==> src/rtl/alu_arbiter.sv <==
// rtl/alu_arbiter.sv - two-port arbiter sharing one combinational ALU with issue/response stages and NZCV flag register
module alu_arbiter (
    input  logic        CLK,
    input  logic        RST,
    input  logic        REQ0_VALID,
    output logic        REQ0_READY,
    input  logic [8:0]  REQ0_CTRL,
    input  logic [31:0] REQ0_A,
    input  logic [31:0] REQ0_B,
    input  logic        REQ0_SETF,
    input  logic        REQ0_LOCK,
    input  logic        REQ1_VALID,
    output logic        REQ1_READY,
    input  logic [8:0]  REQ1_CTRL,
    input  logic [31:0] REQ1_A,
    input  logic [31:0] REQ1_B,
    input  logic        REQ1_SETF,
    input  logic        REQ1_LOCK,
    output logic [8:0]  ALU_CTRL,
    output logic [31:0] ALU_A,
    output logic [31:0] ALU_B,
    input  logic [31:0] ALU_RESULT,
    input  logic [3:0]  ALU_FLAG,
    output logic        RSP0_VALID,
    output logic        RSP1_VALID,
    output logic [31:0] RSP_RESULT,
    output logic [3:0]  RSP_FLAG,
    output logic [3:0]  FLAG_REG
);

    typedef enum logic [1:0] {
        UNLOCKED = 2'd0,
        LOCKED0  = 2'd1,
        LOCKED1  = 2'd2
    } lock_t;

    localparam logic [8:0] CTRL_IDLE = 9'h007;

    lock_t       lock_q;
    lock_t       lock_d;
    logic        rr_q;
    logic        rr_d;
    logic        grant0;
    logic        grant1;
    logic        accept;
    logic        acc_port;
    logic        acc_lock;
    logic [8:0]  acc_ctrl;
    logic [31:0] acc_a;
    logic [31:0] acc_b;
    logic        acc_setf;

    logic        iss_valid;
    logic        iss_port;
    logic        iss_setf;
    logic [8:0]  iss_ctrl;
    logic [31:0] iss_a;
    logic [31:0] iss_b;

    // Grant is purely combinational; reset masks it so nothing is accepted in a reset cycle.
    always_comb begin
        grant0 = 1'b0;
        grant1 = 1'b0;
        if (!RST) begin
            case (lock_q)
                LOCKED0: grant0 = REQ0_VALID;
                LOCKED1: grant1 = REQ1_VALID;
                default: begin
                    if (REQ0_VALID && REQ1_VALID) begin
                        grant0 = !rr_q;
                        grant1 = rr_q;
                    end else begin
                        grant0 = REQ0_VALID;
                        grant1 = REQ1_VALID;
                    end
                end
            endcase
        end
    end

    assign REQ0_READY = grant0;
    assign REQ1_READY = grant1;
    assign accept     = grant0 | grant1;
    assign acc_port   = grant1;

    always_comb begin
        acc_ctrl = REQ0_CTRL;
        acc_a    = REQ0_A;
        acc_b    = REQ0_B;
        acc_setf = REQ0_SETF;
        acc_lock = REQ0_LOCK;
        if (acc_port) begin
            acc_ctrl = REQ1_CTRL;
            acc_a    = REQ1_A;
            acc_b    = REQ1_B;
            acc_setf = REQ1_SETF;
            acc_lock = REQ1_LOCK;
        end
    end

    // Lock and round-robin pointer advance only on an accept.
    always_comb begin
        lock_d = lock_q;
        rr_d   = rr_q;
        if (accept) begin
            rr_d = ~acc_port;
            case (lock_q)
                LOCKED0, LOCKED1: begin
                    if (!acc_lock) begin
                        lock_d = UNLOCKED;
                    end
                end
                default: begin
                    if (acc_lock) begin
                        lock_d = acc_port ? LOCKED1 : LOCKED0;
                    end else begin
                        lock_d = UNLOCKED;
                    end
                end
            endcase
        end
    end

    always_ff @(posedge CLK) begin
        if (RST) begin
            lock_q    <= UNLOCKED;
            rr_q      <= 1'b0;
            iss_valid <= 1'b0;
            iss_port  <= 1'b0;
            iss_setf  <= 1'b0;
            iss_ctrl  <= CTRL_IDLE;
            iss_a     <= 32'd0;
            iss_b     <= 32'd0;
        end else begin
            lock_q    <= lock_d;
            rr_q      <= rr_d;
            iss_valid <= accept;
            if (accept) begin
                iss_port <= acc_port;
                iss_setf <= acc_setf;
                iss_ctrl <= acc_ctrl;
                iss_a    <= acc_a;
                iss_b    <= acc_b;
            end
        end
    end

    // Idle bus selects the zero result so the ALU output is quiet between operations.
    assign ALU_CTRL = iss_valid ? iss_ctrl : CTRL_IDLE;
    assign ALU_A    = iss_valid ? iss_a : 32'd0;
    assign ALU_B    = iss_valid ? iss_b : 32'd0;

    always_ff @(posedge CLK) begin
        if (RST) begin
            RSP0_VALID <= 1'b0;
            RSP1_VALID <= 1'b0;
            RSP_RESULT <= 32'd0;
            RSP_FLAG   <= 4'd0;
            FLAG_REG   <= 4'd0;
        end else begin
            RSP0_VALID <= iss_valid && !iss_port;
            RSP1_VALID <= iss_valid && iss_port;
            if (iss_valid) begin
                RSP_RESULT <= ALU_RESULT;
                RSP_FLAG   <= ALU_FLAG;
                if (iss_setf) begin
                    FLAG_REG <= ALU_FLAG;
                end
            end
        end
    end

endmodule

==> config.mk <==
export PLATFORM = ihp-sg13g2
export DESIGN_NAME = alu_arbiter
export DESIGN_NICKNAME = d
export VERILOG_FILES = /design/src/rtl/alu_arbiter.sv
export SDC_FILE = /design/constraint.sdc
export NUM_CORES = 1
export LEC_CHECK = 0
export BUFFER_PORTS_ARGS = -buffer_cell sg13g2_buf_2
export CAP_MARGIN = 25
export CORE_MARGIN = 20
export CORE_UTILIZATION = 30
export CTS_CLUSTER_DIAMETER = 120
export DETAILED_ROUTE_END_ITERATION = 16
export MAX_ROUTING_LAYER = Metal4
export PLACE_DENSITY_LB_ADDON = 0.2
export REMOVE_ABC_BUFFERS = 1
export SYNTH_ARGS = -nofsm -noshare
export SYNTH_HDL_FRONTEND = slang
export SYNTH_SLANG_ARGS = --single-unit
==> constraint.sdc <==
create_clock -name CLK -period 1.4 [get_ports CLK]
set_input_delay 0.28 -clock CLK [delete_from_list [all_inputs] [get_ports CLK]]
set_output_delay 0.28 -clock CLK [all_outputs]
set_load 0.02 [all_outputs]
==> metrics.md, run 1 <==
| Metric | Value |
|---|---|
| Via-per-instance ratio | `5.11` |
| Largest net degree at the start of global routing | `17` |
| Die width | `230 µm` |
| HPWL Detailed | `25800 µm` |
| CP arrival | `~1100 ps` |
| H-tree depth | `5` |
| Clock Root Buffer | `buf_8` |
| Critical path's most frequent cell | `buf_8` |
| Netlist cell types | `24` |
| Post-Syn Area | `around 11000 µm²` |
| Synthesized flop and latch total | `121` |
| Critical-path top delay cell | `dfrbpq_2` |
| Synth top area cells | `dfrbpq_1, a21oi_1, nand2_1` |
| Vias in the first global route | `6725` |
| Comb power frac | `roughly a tenth` |
| Critical Path Sink Type | `output pin` |
| Well Taps | `0` |
| Minimum clock period | `1350 ps` |
| Core region area | `around 35000 µm²` |
| Status | `finished, violations left` |
| Total die area | `53100 µm²` |
| R2R Path Start | `lock_q[1]` |
| Power per cell area | `656 nW/µm²` |
| Max Clk Rate | `about 740 MHz` |
| Synth top area share | `54.5%` |
| Startpoint types | `flop` |
| Synth warn | `1` |
| Final setup fails | `0` |
| Antenna cells | `0` |
| Slowest stage delay, CP | `200 ps` |
| Max-fanout violation count | `1` |
| Gpl congestion | `0.756` |
| Drt drc | `0` |
| Tcrit/Tclk final | `a little over nine tenths` |
| Antenna-violating nets left | `0` |
| Max Root-Sink Buffers | `3` |
| Yosys top cell by area | `dfrbpq_1` |
| Placed insts | `1131` |
| # hold bufs at CTS | `0` |
| FF/Latch Area | `5930 µm²` |
| First-pass DRT Iterations | `4` |
| Design Power | `~11000 µW` |
| Routed length per instance | `26.4 µm` |
| Nets@finish | `1381` |
| Via count | `6114` |
| Post-Synthesis Cells | `656` |
| CTS tree | `done` |
| Max VDD drop | `between 0.008 and 0.009 V` |
| Setup TNS | `0 ps` |
| Clock Sinks | `121` |
| Switch Pwr | `2020 µW` |
| Seq/Total Area, Yosys | `54.5%` |
| Internal power | `between 8000 and 9000 µW` |
| Leak | `approximately 1.3 µW` |
| Hold path start | `ALU_RESULT[12]` |
| Multi-input logic area | `4230 µm²` |
| Critical Path Fanout Max | `5` |
| RSZ-0062 raised after global routing | `yes` |
| Crit path kind | `flop to output pin` |
| Filler cell count in the final layout | `2202` |
| IO Pins | `307` |
| Area Overhead vs Synth | `52.4%` |
| Sw Ratio | `18.6%` |
| Starting density of the core | `30.9%` |
| Hold WC Path Type | `input pin to flop` |
| Initial DRC Count | `between 200 and 250` |
| Worst skew pair latency | `370 ps` |
| Clock share of power | `43.8%` |
| Primary FF master, synth | `dfrbpq_1` |
| Max cap viols | `0` |
| Grt total ovfl | `0` |
| Antenna violations before repair | `0` |
| Slew HR | `~93%` |
| Failing checks | `fanout limit` |
| CP startpoint | `lock_q[1]` |
| Worst-path clk slew | `20 ps` |
| Final Slew Violations | `0` |
| Worst-Margin Slew | `174 ps` |
| Final cell count without fillers | `approximately 1200` |
| Final wirelength | `31600 µm` |
| Std cell rows | `49` |
| Final core utilization | `47.1%` |
| Final setup skew | `6.86 ps` |
| Critical path required time | `roughly 1100 ps` |
| Share of cells above drive strength 1 | `between 30% and 40%` |
| Hold Vio Cnt, Final | `0` |
| Sequential share of power | `46.5%` |
| Critical-path cell list | `nor2b_2 -> o21ai_1 -> and3_2 -> buf_8 -> buf_8` |
| Die Y | `230 µm` |
| Num CTS Buffers | `49` |
| First-pass GRT wire length | `47600 µm` |
| All-Layer GR Usage | `10.9%` |
| Syn Area/Cell | `16.6 µm²` |
| Port buffer count | `306` |
## area by class of cell
cell class	count	share of cell area, %
clock inverter	7	0.230
multi-input combinational	469	25.5
timing repair buffer	424	23.7
sequential	121	35.8
inverter	5	0.405
clock buffer	49	9.07
tie	121	5.29
## state kept, by name, indices dropped and copies added, names as in the netlist
signal and cells:
iss_b 32, iss_valid 1, iss_port 1, rr_q 1
lock_q 2, RSP_RESULT 32, FLAG_REG 4, iss_a 32
iss_ctrl 9, RSP0_VALID 1, iss_setf 1, RSP1_VALID 1
RSP_FLAG 4
## synthesized netlist by cell type, types with 2 or more instances
cell type / n
a21oi_1: 143
a22oi_1: 50
and2_1: 71
and3_1: 27
buf_1: 29
buf_2: 16
buf_4: 6
buf_8: 9
dfrbpq_1: 121
inv_1: 2
inv_4: 2
nand2_1: 130
nand2b_1: 6
nand3_1: 4
nor2b_1: 3
o21ai_1: 29
## timing repair
item                                    in CTS  in global routing
resized for setup                            9                 13
endpoints found under the setup margin      66                 29
setup buffers                                6                  3
pin swaps                                    1                  2
gates cloned                                 0                  0
## layout by cell type (no fill, tap or decap), drive strengths merged, types with 4 or more instances in the layout
cell    instances
nand2         131
tiehi         121
and3           27
o21ai          29
buf           473
nand2b          7
a21oi         143
and2           71
dfrbpq        121
a22oi          50
nand3           4
inv            12
## through the flow
| stage | cell area (µm²) | hold slack [ps] | worst slack, ps |
|---|---|---|---|
| after floorplan | 11100 | 243 | -756 |
| after global placement | 14800 | 273 | 41.5 |
| after detailed placement | 14800 | 272 | 37.9 |
| after CTS | 16500 | 58.7 | -5.23 |
| after global routing | 16600 | 57.0 | -18.8 |
| final | 16600 | 89.8 | 52.9 |
## power by group through the flow
stage	combinational, µW	sequential, µW	clock [µW]
final	1060	5050	4760
after global routing	1180	5070	5050
after CTS	1050	5050	4840
after detailed placement	1030	5090	0
after global placement	1030	5090	0
after floorplan	405	5120	0
## worst max-delay path, delay by kind of cell (launching register included)
family,cells,cell delay (ps)
compound gates,1,90
buf+inv,2,150
simple gates,2,260
flops,1,200
## final timing paths
| path | to | slack (ps) | depth (start not counted) |
|---|---|---|---|
| max | REQ0_READY | 50 | 5 |
| min | RSP_RESULT[12] | 90 | 3 |
| max reg2reg | iss_a[24] | 130 | 8 |
| min reg2reg | RSP0_VALID | 270 | 1 |
## logic make-up (layout without fill, tap and decap cells)
logic type / after synthesis / after routing / share of synthesized area (%)
and+or+nand+nor: 245 / 245 / 19.2
buffers and inverters: 65 / 485 / 6.64
AOI/OAI and AO/OA: 224 / 224 / 19.6
DFF: 121 / 121 / 54.5
other: 1 / 121 / 0.0667
## layer usage
| metal | track usage (%) | up-vias | routed length (µm) |
|---|---|---|---|
| Metal3 | 12.9 | 50 | 14200 |
| Metal1 | - | 3303 | - |
| Metal2 | 19.2 | 2761 | 17000 |
| Metal4 | 0 | 0 | 366 |
| Metal5 | - | - | 0 |
No activity file was read; power rests on OpenSTA's default activity.
==> inputs of run 2 (changes only) <==
--- a/config.mk
+++ b/config.mk
@@ -13,7 +13,6 @@
 export DETAILED_ROUTE_END_ITERATION = 16
 export MAX_ROUTING_LAYER = Metal4
 export PLACE_DENSITY_LB_ADDON = 0.2
-export REMOVE_ABC_BUFFERS = 1
 export SYNTH_ARGS = -nofsm -noshare
 export SYNTH_HDL_FRONTEND = slang
 export SYNTH_SLANG_ARGS = --single-unit
==> metrics.md, run 2 (synthesis results as in run 1) <==
| Metric | Value |
|---|---|
| Status | `finished, violations left` |
| Failing checks | `fanout limit, setup timing` |
| Hold WC Path Type | `input pin to flop` |
| Antenna-violating nets left | `0 (unchanged)` |
| Well Taps | `0 (unchanged)` |
| Final WS setup | `-9.78 ps (-62.7 ps)` |
| HPWL Detailed | `25700 µm (-0.18%)` |
| CTS tree | `done` |
| Std cell rows | `49 (unchanged)` |
| H-tree depth | `5 (unchanged)` |
| GRT busiest layer | `Metal2` |
| Total die area | `53100 µm² (unchanged)` |
| Capturing point of the worst reg2reg path | `iss_a[21]` |
| Port buffer count | `306 (unchanged)` |
| All-Layer GR Usage | `10.9% (+0.015 points)` |
| Grt total ovfl | `0 (unchanged)` |
| Pre-CTS WS | `60.4 ps (+22.5 ps)` |
| Antenna violations before repair | `0 (unchanged)` |
| Max cap viols | `0 (unchanged)` |
| RSZ-0062 raised after global routing | `yes` |
| Placed instance area | `14900 µm² (+0.46%)` |
| CP endpoint | `REQ1_READY` |
| Antenna cells | `0 (unchanged)` |
| Tcrit/Tclk final | `101% (+4.5 points)` |
| Critical Path Fanout Max | `4 (-1)` |
| Clock Root Buffer | `buf_8` |
| Max-fanout violation count | `1 (unchanged)` |
| Crit path kind | `flop to output pin` |
| Setup TNS | `-9.78 ps (-9.78 ps)` |
| Gpl congestion | `0.752 (-0.48%)` |
| Max VDD drop | `0.0232 V (+180%)` |
| Power per cell area | `651 nW/µm² (-0.75%)` |
| Largest regs | `RSP_RESULT: 32 flops, iss_a: 32 flops, iss_b: 32 flops` |
| Vias in the first global route | `6771 (+0.68%)` |
| Register-to-Register Setup Slack | `100 ps (-30 ps)` |
| Design Area, Final | `16800 µm² (+1.0%)` |
| Final setup fails | `1 (+1)` |
| FF-to-FF path depth | `8 (unchanged)` |
| Die Y | `230 µm (unchanged)` |
| Final core utilization | `47.6% (+0.48 points)` |
| Worst skew pair latency | `370 ps (about the same)` |
| Via count | `6099 (-0.25%)` |
| Drt drc | `0 (unchanged)` |
| Metal4 Track Usage GR | `0% (unchanged)` |
| Starting density of the core | `30.9% (unchanged)` |
| Highest-count cells in the layout ignoring fill and taps | `buf_2, a21oi_1, nand2_1` |
| CP arrival | `1130 ps (+60 ps)` |
| First-pass GRT wire length | `47700 µm (+0.20%)` |
| Final Slew Violations | `0 (unchanged)` |
| CP startpoint | `lock_q[1]` |
| Hold Vio Cnt, Final | `0 (unchanged)` |
| Via-per-instance ratio | `5.10 (-0.25%)` |
| First-pass DRT Iterations | `4 (unchanged)` |
| Largest net degree at the start of global routing | `17 (unchanged)` |
| Placed insts | `1128 (-0.27%)` |
| Metal2 Usage GRT | `18.8% (-0.43 points)` |
| Max Root-Sink Buffers | `3 (unchanged)` |
| GRT Metal3 Usage | `13.3% (+0.37 points)` |
| Die width | `230 µm (unchanged)` |
| Leak | `1.26 µW (about the same)` |
| Max Clk Rate | `709 MHz (-4.4%)` |
| Routed length per instance | `26.6 µm (+0.74%)` |
| Final cell count without fillers | `1196 (unchanged)` |
| # hold bufs at CTS | `0 (unchanged)` |
| Critical path required time | `1120 ps (about the same)` |
| Final setup skew | `5.05 ps (-1.80 ps)` |
| Commonest non-fill, non-tap cell in the layout | `buf_2` |
| Slew HR | `93.0% (about the same)` |
| Final wirelength | `31800 µm (+0.74%)` |
| Nets@finish | `1381 (unchanged)` |
| Critical Path Sink Type | `output pin` |
| Initial DRC Count | `212 (-4.9%)` |
| Worst-path clk slew | `20 ps (about the same)` |
| Clock Sinks | `121 (unchanged)` |
| Num CTS Buffers | `49 (unchanged)` |
| R2R Path Start | `lock_q[1]` |
| Minimum clock period | `1410 ps (+62.7 ps)` |
| Startpoint types | `flop` |
| Core region area | `35200 µm² (unchanged)` |
| Worst-Margin Slew | `176 ps (+2.29 ps)` |
| Share of cells above drive strength 1 | `33.6% (+0.084 points)` |
| Area Overhead vs Synth | `54.0%` |
| IO Pins | `307 (unchanged)` |
## run 2: cell types whose count changed in the layout (fill, tap and decap cells not counted)
| cell | before | now |
|---|---|---|
| and2_2 | 1 | 0 |
| buf_1 | 83 | 80 |
| and3_1 | 26 | 27 |
| buf_2 | 322 | 319 |
| buf_8 | 48 | 49 |
| buf_4 | 4 | 5 |
| buf_16 | 16 | 20 |
| and2_1 | 70 | 71 |
| and3_2 | 1 | 0 |
## run 2: per-stage QoR
step	hold WS (ps)	total power, µW
2_1_floorplan	247	5630
3_3_place_gp	281	6130
3_5_place_dp	283	6140
4_1_cts	60.6	11000
5_1_grt	57.3	11300
6_report	91.0	10900
## run 2: layout make-up
| class | instances | area (µm²) |
|---|---|---|
| repair buffers | 424 | 4110 |
| tie cells | 121 | 878 |
| inverters | 5 | 67.1 |
| clock inverters | 7 | 38.1 |
| multi-input cells | 469 | 4230 |
| clock buffers | 49 | 1500 |
| flip-flops and latches | 121 | 5930 |
| fillers | 2155 | 18500 |
## run 2: repair_timing
| action | 4_1_cts | 5_1_grt |
|---|---|---|
| setup buffers | 10 | 2 |
| gates cloned | 0 | 0 |
| pin swaps | 2 | 0 |
| gates resized for setup | 14 | 16 |
| setup endpoints to repair | 53 | 53 |
## run 2: worst min path at each step
stage	to	cells after the start	from	slack, ps
3_5_place_dp	RSP0_VALID	1	iss_port	280
6_report	RSP_RESULT[29]	3	ALU_RESULT[29]	90
3_3_place_gp	iss_a[9]	2	iss_a[9]	280
5_1_grt	RSP_RESULT[21]	3	ALU_RESULT[21]	60
4_1_cts	RSP_RESULT[23]	3	ALU_RESULT[23]	60
2_1_floorplan	RSP0_VALID	1	iss_port	250
## run 2: routing by layer
| metal | vias to the layer above | routed length (µm) |
|---|---|---|
| Metal3 | 50 | 14700 |
| Metal4 | 0 | 200 |
| Metal1 | 3308 | - |
| Metal5 | - | 0 |
| Metal2 | 2741 | 16900 |
## run 2: critical path, cell delays in order, from the launching register on
cell and delay (ps):
dfrbpq_2 190, nand2b_2 110, a21o_1 150, nand2_2 60
buf_8 90, inv_16 30, buf_16 70, buf_16 70
## run 2: power breakdown
part | switching [µW] | internal (µW)
registers | 76.0 | 4980
clock network | 1360 | 3390
logic | 589 | 510
total | 2020 | 8880
==> inputs of run 3 (changes only) <==
--- a/config.mk
+++ b/config.mk
@@ -5,14 +5,15 @@
 export SDC_FILE = /design/constraint.sdc
 export NUM_CORES = 1
 export LEC_CHECK = 0
-export BUFFER_PORTS_ARGS = -buffer_cell sg13g2_buf_2
 export CAP_MARGIN = 25
 export CORE_MARGIN = 20
 export CORE_UTILIZATION = 30
 export CTS_CLUSTER_DIAMETER = 120
 export DETAILED_ROUTE_END_ITERATION = 16
+export DONT_BUFFER_PORTS = 1
 export MAX_ROUTING_LAYER = Metal4
 export PLACE_DENSITY_LB_ADDON = 0.2
+export RECOVER_POWER = 50
 export SYNTH_ARGS = -nofsm -noshare
 export SYNTH_HDL_FRONTEND = slang
 export SYNTH_SLANG_ARGS = --single-unit
==> metrics.md, run 3 (synthesis results as in run 1) <==
| Metric | Value |
|---|---|
| Hold path start | `RST` |
| IO Pins | `307 (unchanged)` |
| Tcrit/Tclk final | `101% (+0.12 points)` |
| Critical Path Fanout Max | `8 (+4)` |
| Failing checks | `hold timing, fanout limit, setup timing` |
| Clock Root Buffer | `buf_8` |
| Design Power | `10700 µW (-1.8%)` |
| Minimum clock period | `1410 ps (+1.71 ps)` |
| Commonest non-fill, non-tap cell in the layout | `a21oi_1` |
| Max cap viols | `0 (unchanged)` |
| Setup TNS | `-16.6 ps (-6.85 ps)` |
| Port buffer count | `0 (-100%)` |
| All-Layer GR Usage | `10.3% (-0.63 points)` |
| Via-per-instance ratio | `5.89 (+16%)` |
| HPWL Detailed | `24000 µm (-6.7%)` |
| Core region area | `35200 µm² (unchanged)` |
| Hold WC Path Type | `input pin to flop` |
| CTS tree | `done` |
| Max-fanout violation count | `1 (unchanged)` |
| RSZ-0062 raised after global routing | `yes` |
| Worst-Margin Slew | `202 ps (+26.4 ps)` |
| Starting density of the core | `30.9% (unchanged)` |
| Final Slew Violations | `0 (unchanged)` |
| Std cell rows | `49 (unchanged)` |
| Initial DRC Count | `333 (+57%)` |
| H-tree depth | `5 (unchanged)` |
| Die Y | `230 µm (unchanged)` |
| Max Root-Sink Buffers | `3 (unchanged)` |
| Highest-count cells in the layout ignoring fill and taps | `a21oi_1, nand2_1, tiehi` |
| Total die area | `53100 µm² (unchanged)` |
| Max Clk Rate | `708 MHz (-0.12%)` |
| Worst-path clk slew | `30 ps (about the same)` |
| CP startpoint | `lock_q[1]` |
| Antenna violations before repair | `0 (unchanged)` |
| Final wirelength | `30200 µm (-5.1%)` |
| Power per cell area | `750 nW/µm² (+15%)` |
| Die width | `230 µm (unchanged)` |
| Final setup fails | `2 (+1)` |
| Startpoint types | `flop` |
| Max VDD drop | `0.0110 V (-53%)` |
| Gpl congestion | `0.782 (+3.9%)` |
| Num CTS Buffers | `49 (unchanged)` |
| Crit path kind | `flop to output pin` |
| First-pass DRT Iterations | `4 (unchanged)` |
| Area Overhead vs Synth | `31.1%` |
| Share of cells above drive strength 1 | `15.1% (-19 points)` |
| Grt total ovfl | `0 (unchanged)` |
| Final WS setup | `-11.5 ps (-1.71 ps)` |
| Worst skew pair latency | `360 ps (about the same)` |
| R2R Path Start | `lock_q[1]` |
| First-pass GRT wire length | `43800 µm (-8.0%)` |
| CP arrival | `1130 ps (about the same)` |
| Vias in the first global route | `5398 (-20%)` |
| Clock Sinks | `121 (unchanged)` |
| Final setup skew | `3.90 ps (-1.16 ps)` |
| Placed instance area | `12100 µm² (-19%)` |
| Antenna-violating nets left | `0 (unchanged)` |
| Largest net degree at the start of global routing | `97 (+80)` |
| Critical Path Sink Type | `output pin` |
| Critical path required time | `1120 ps (about the same)` |
| Status | `finished, violations left` |
| Slew HR | `91.9% (-1.1 points)` |
| Design Area, Final | `14300 µm² (-15%)` |
| Final Hold Slack | `-11.2 ps (-102 ps)` |
| Well Taps | `0 (unchanged)` |
| Drt drc | `0 (unchanged)` |
| Via count | `5195 (-15%)` |
| Leak | `1.40 µW (+11%)` |
| Largest regs | `RSP_RESULT: 32 flops, iss_a: 32 flops, iss_b: 32 flops` |
| Routed length per instance | `34.2 µm (+29%)` |
| Nets@finish | `1067 (-23%)` |
| Hold Vio Cnt, Final | `6 (+6)` |
| Antenna cells | `0 (unchanged)` |
## run 3: layout make-up
| cell class | count | area, µm² |
|---|---|---|
| clock buffer | 49 | 1500 |
| clock inverter | 7 | 38.1 |
| fill | 2195 | 20900 |
| inverter | 5 | 61.7 |
| multi-input combinational | 469 | 4290 |
| sequential | 121 | 5930 |
| tie | 121 | 878 |
| timing repair buffer | 110 | 1560 |
## run 3: power by group
part	total [µW]	internal (µW)	switching, µW
logic	809	362	447
registers	5110	4980	135
clock network	4790	3400	1390
## run 3: timing repair
item,4_1_cts,5_1_grt
setup buffers,9,8
gates resized for setup,44,25
pin swaps,5,6
hold buffers,11,1
endpoints found under the setup margin,56,97
endpoints found under the hold margin,9,1
## run 3: path summary, 6_finish.rpt
check	slack, ps	cells after the start	end
setup / recovery	-10	6	REQ0_READY
hold / removal	-10	1	RSP_RESULT[30]
setup reg to reg	30	11	iss_b[9]
hold reg to reg	280	1	RSP0_VALID
## run 3: critical path, cell delays in order (launching register included)
cell      delay [ps]
dfrbpq_2         180
nor2b_2           90
o21ai_1           90
and3_1           180
buf_8             90
buf_16            60
buf_16            70
## run 3: per-layer routing
layer   GRT usage, %  vias up  routed length, µm
Metal2          18.0     2407              16000
Metal3          12.2       99              13700
Metal5             -        -                  0
Metal4             0        0                454
Metal1             -     2689                  -
## run 3: metrics by stage
stage | std cells | util (%) | setup WS [ps] | hold slack [ps]
after floorplan | 776 | - | 341 | 247
after global placement | 794 | 34.2 | 89.4 | 280
after detailed placement | 798 | 34.3 | 46.5 | 286
after CTS | 874 | 40.0 | -33.6 | 1.42
after global routing | 882 | 40.5 | -78.3 | 1.10
final | 882 | 40.5 | -11.5 | -11.2
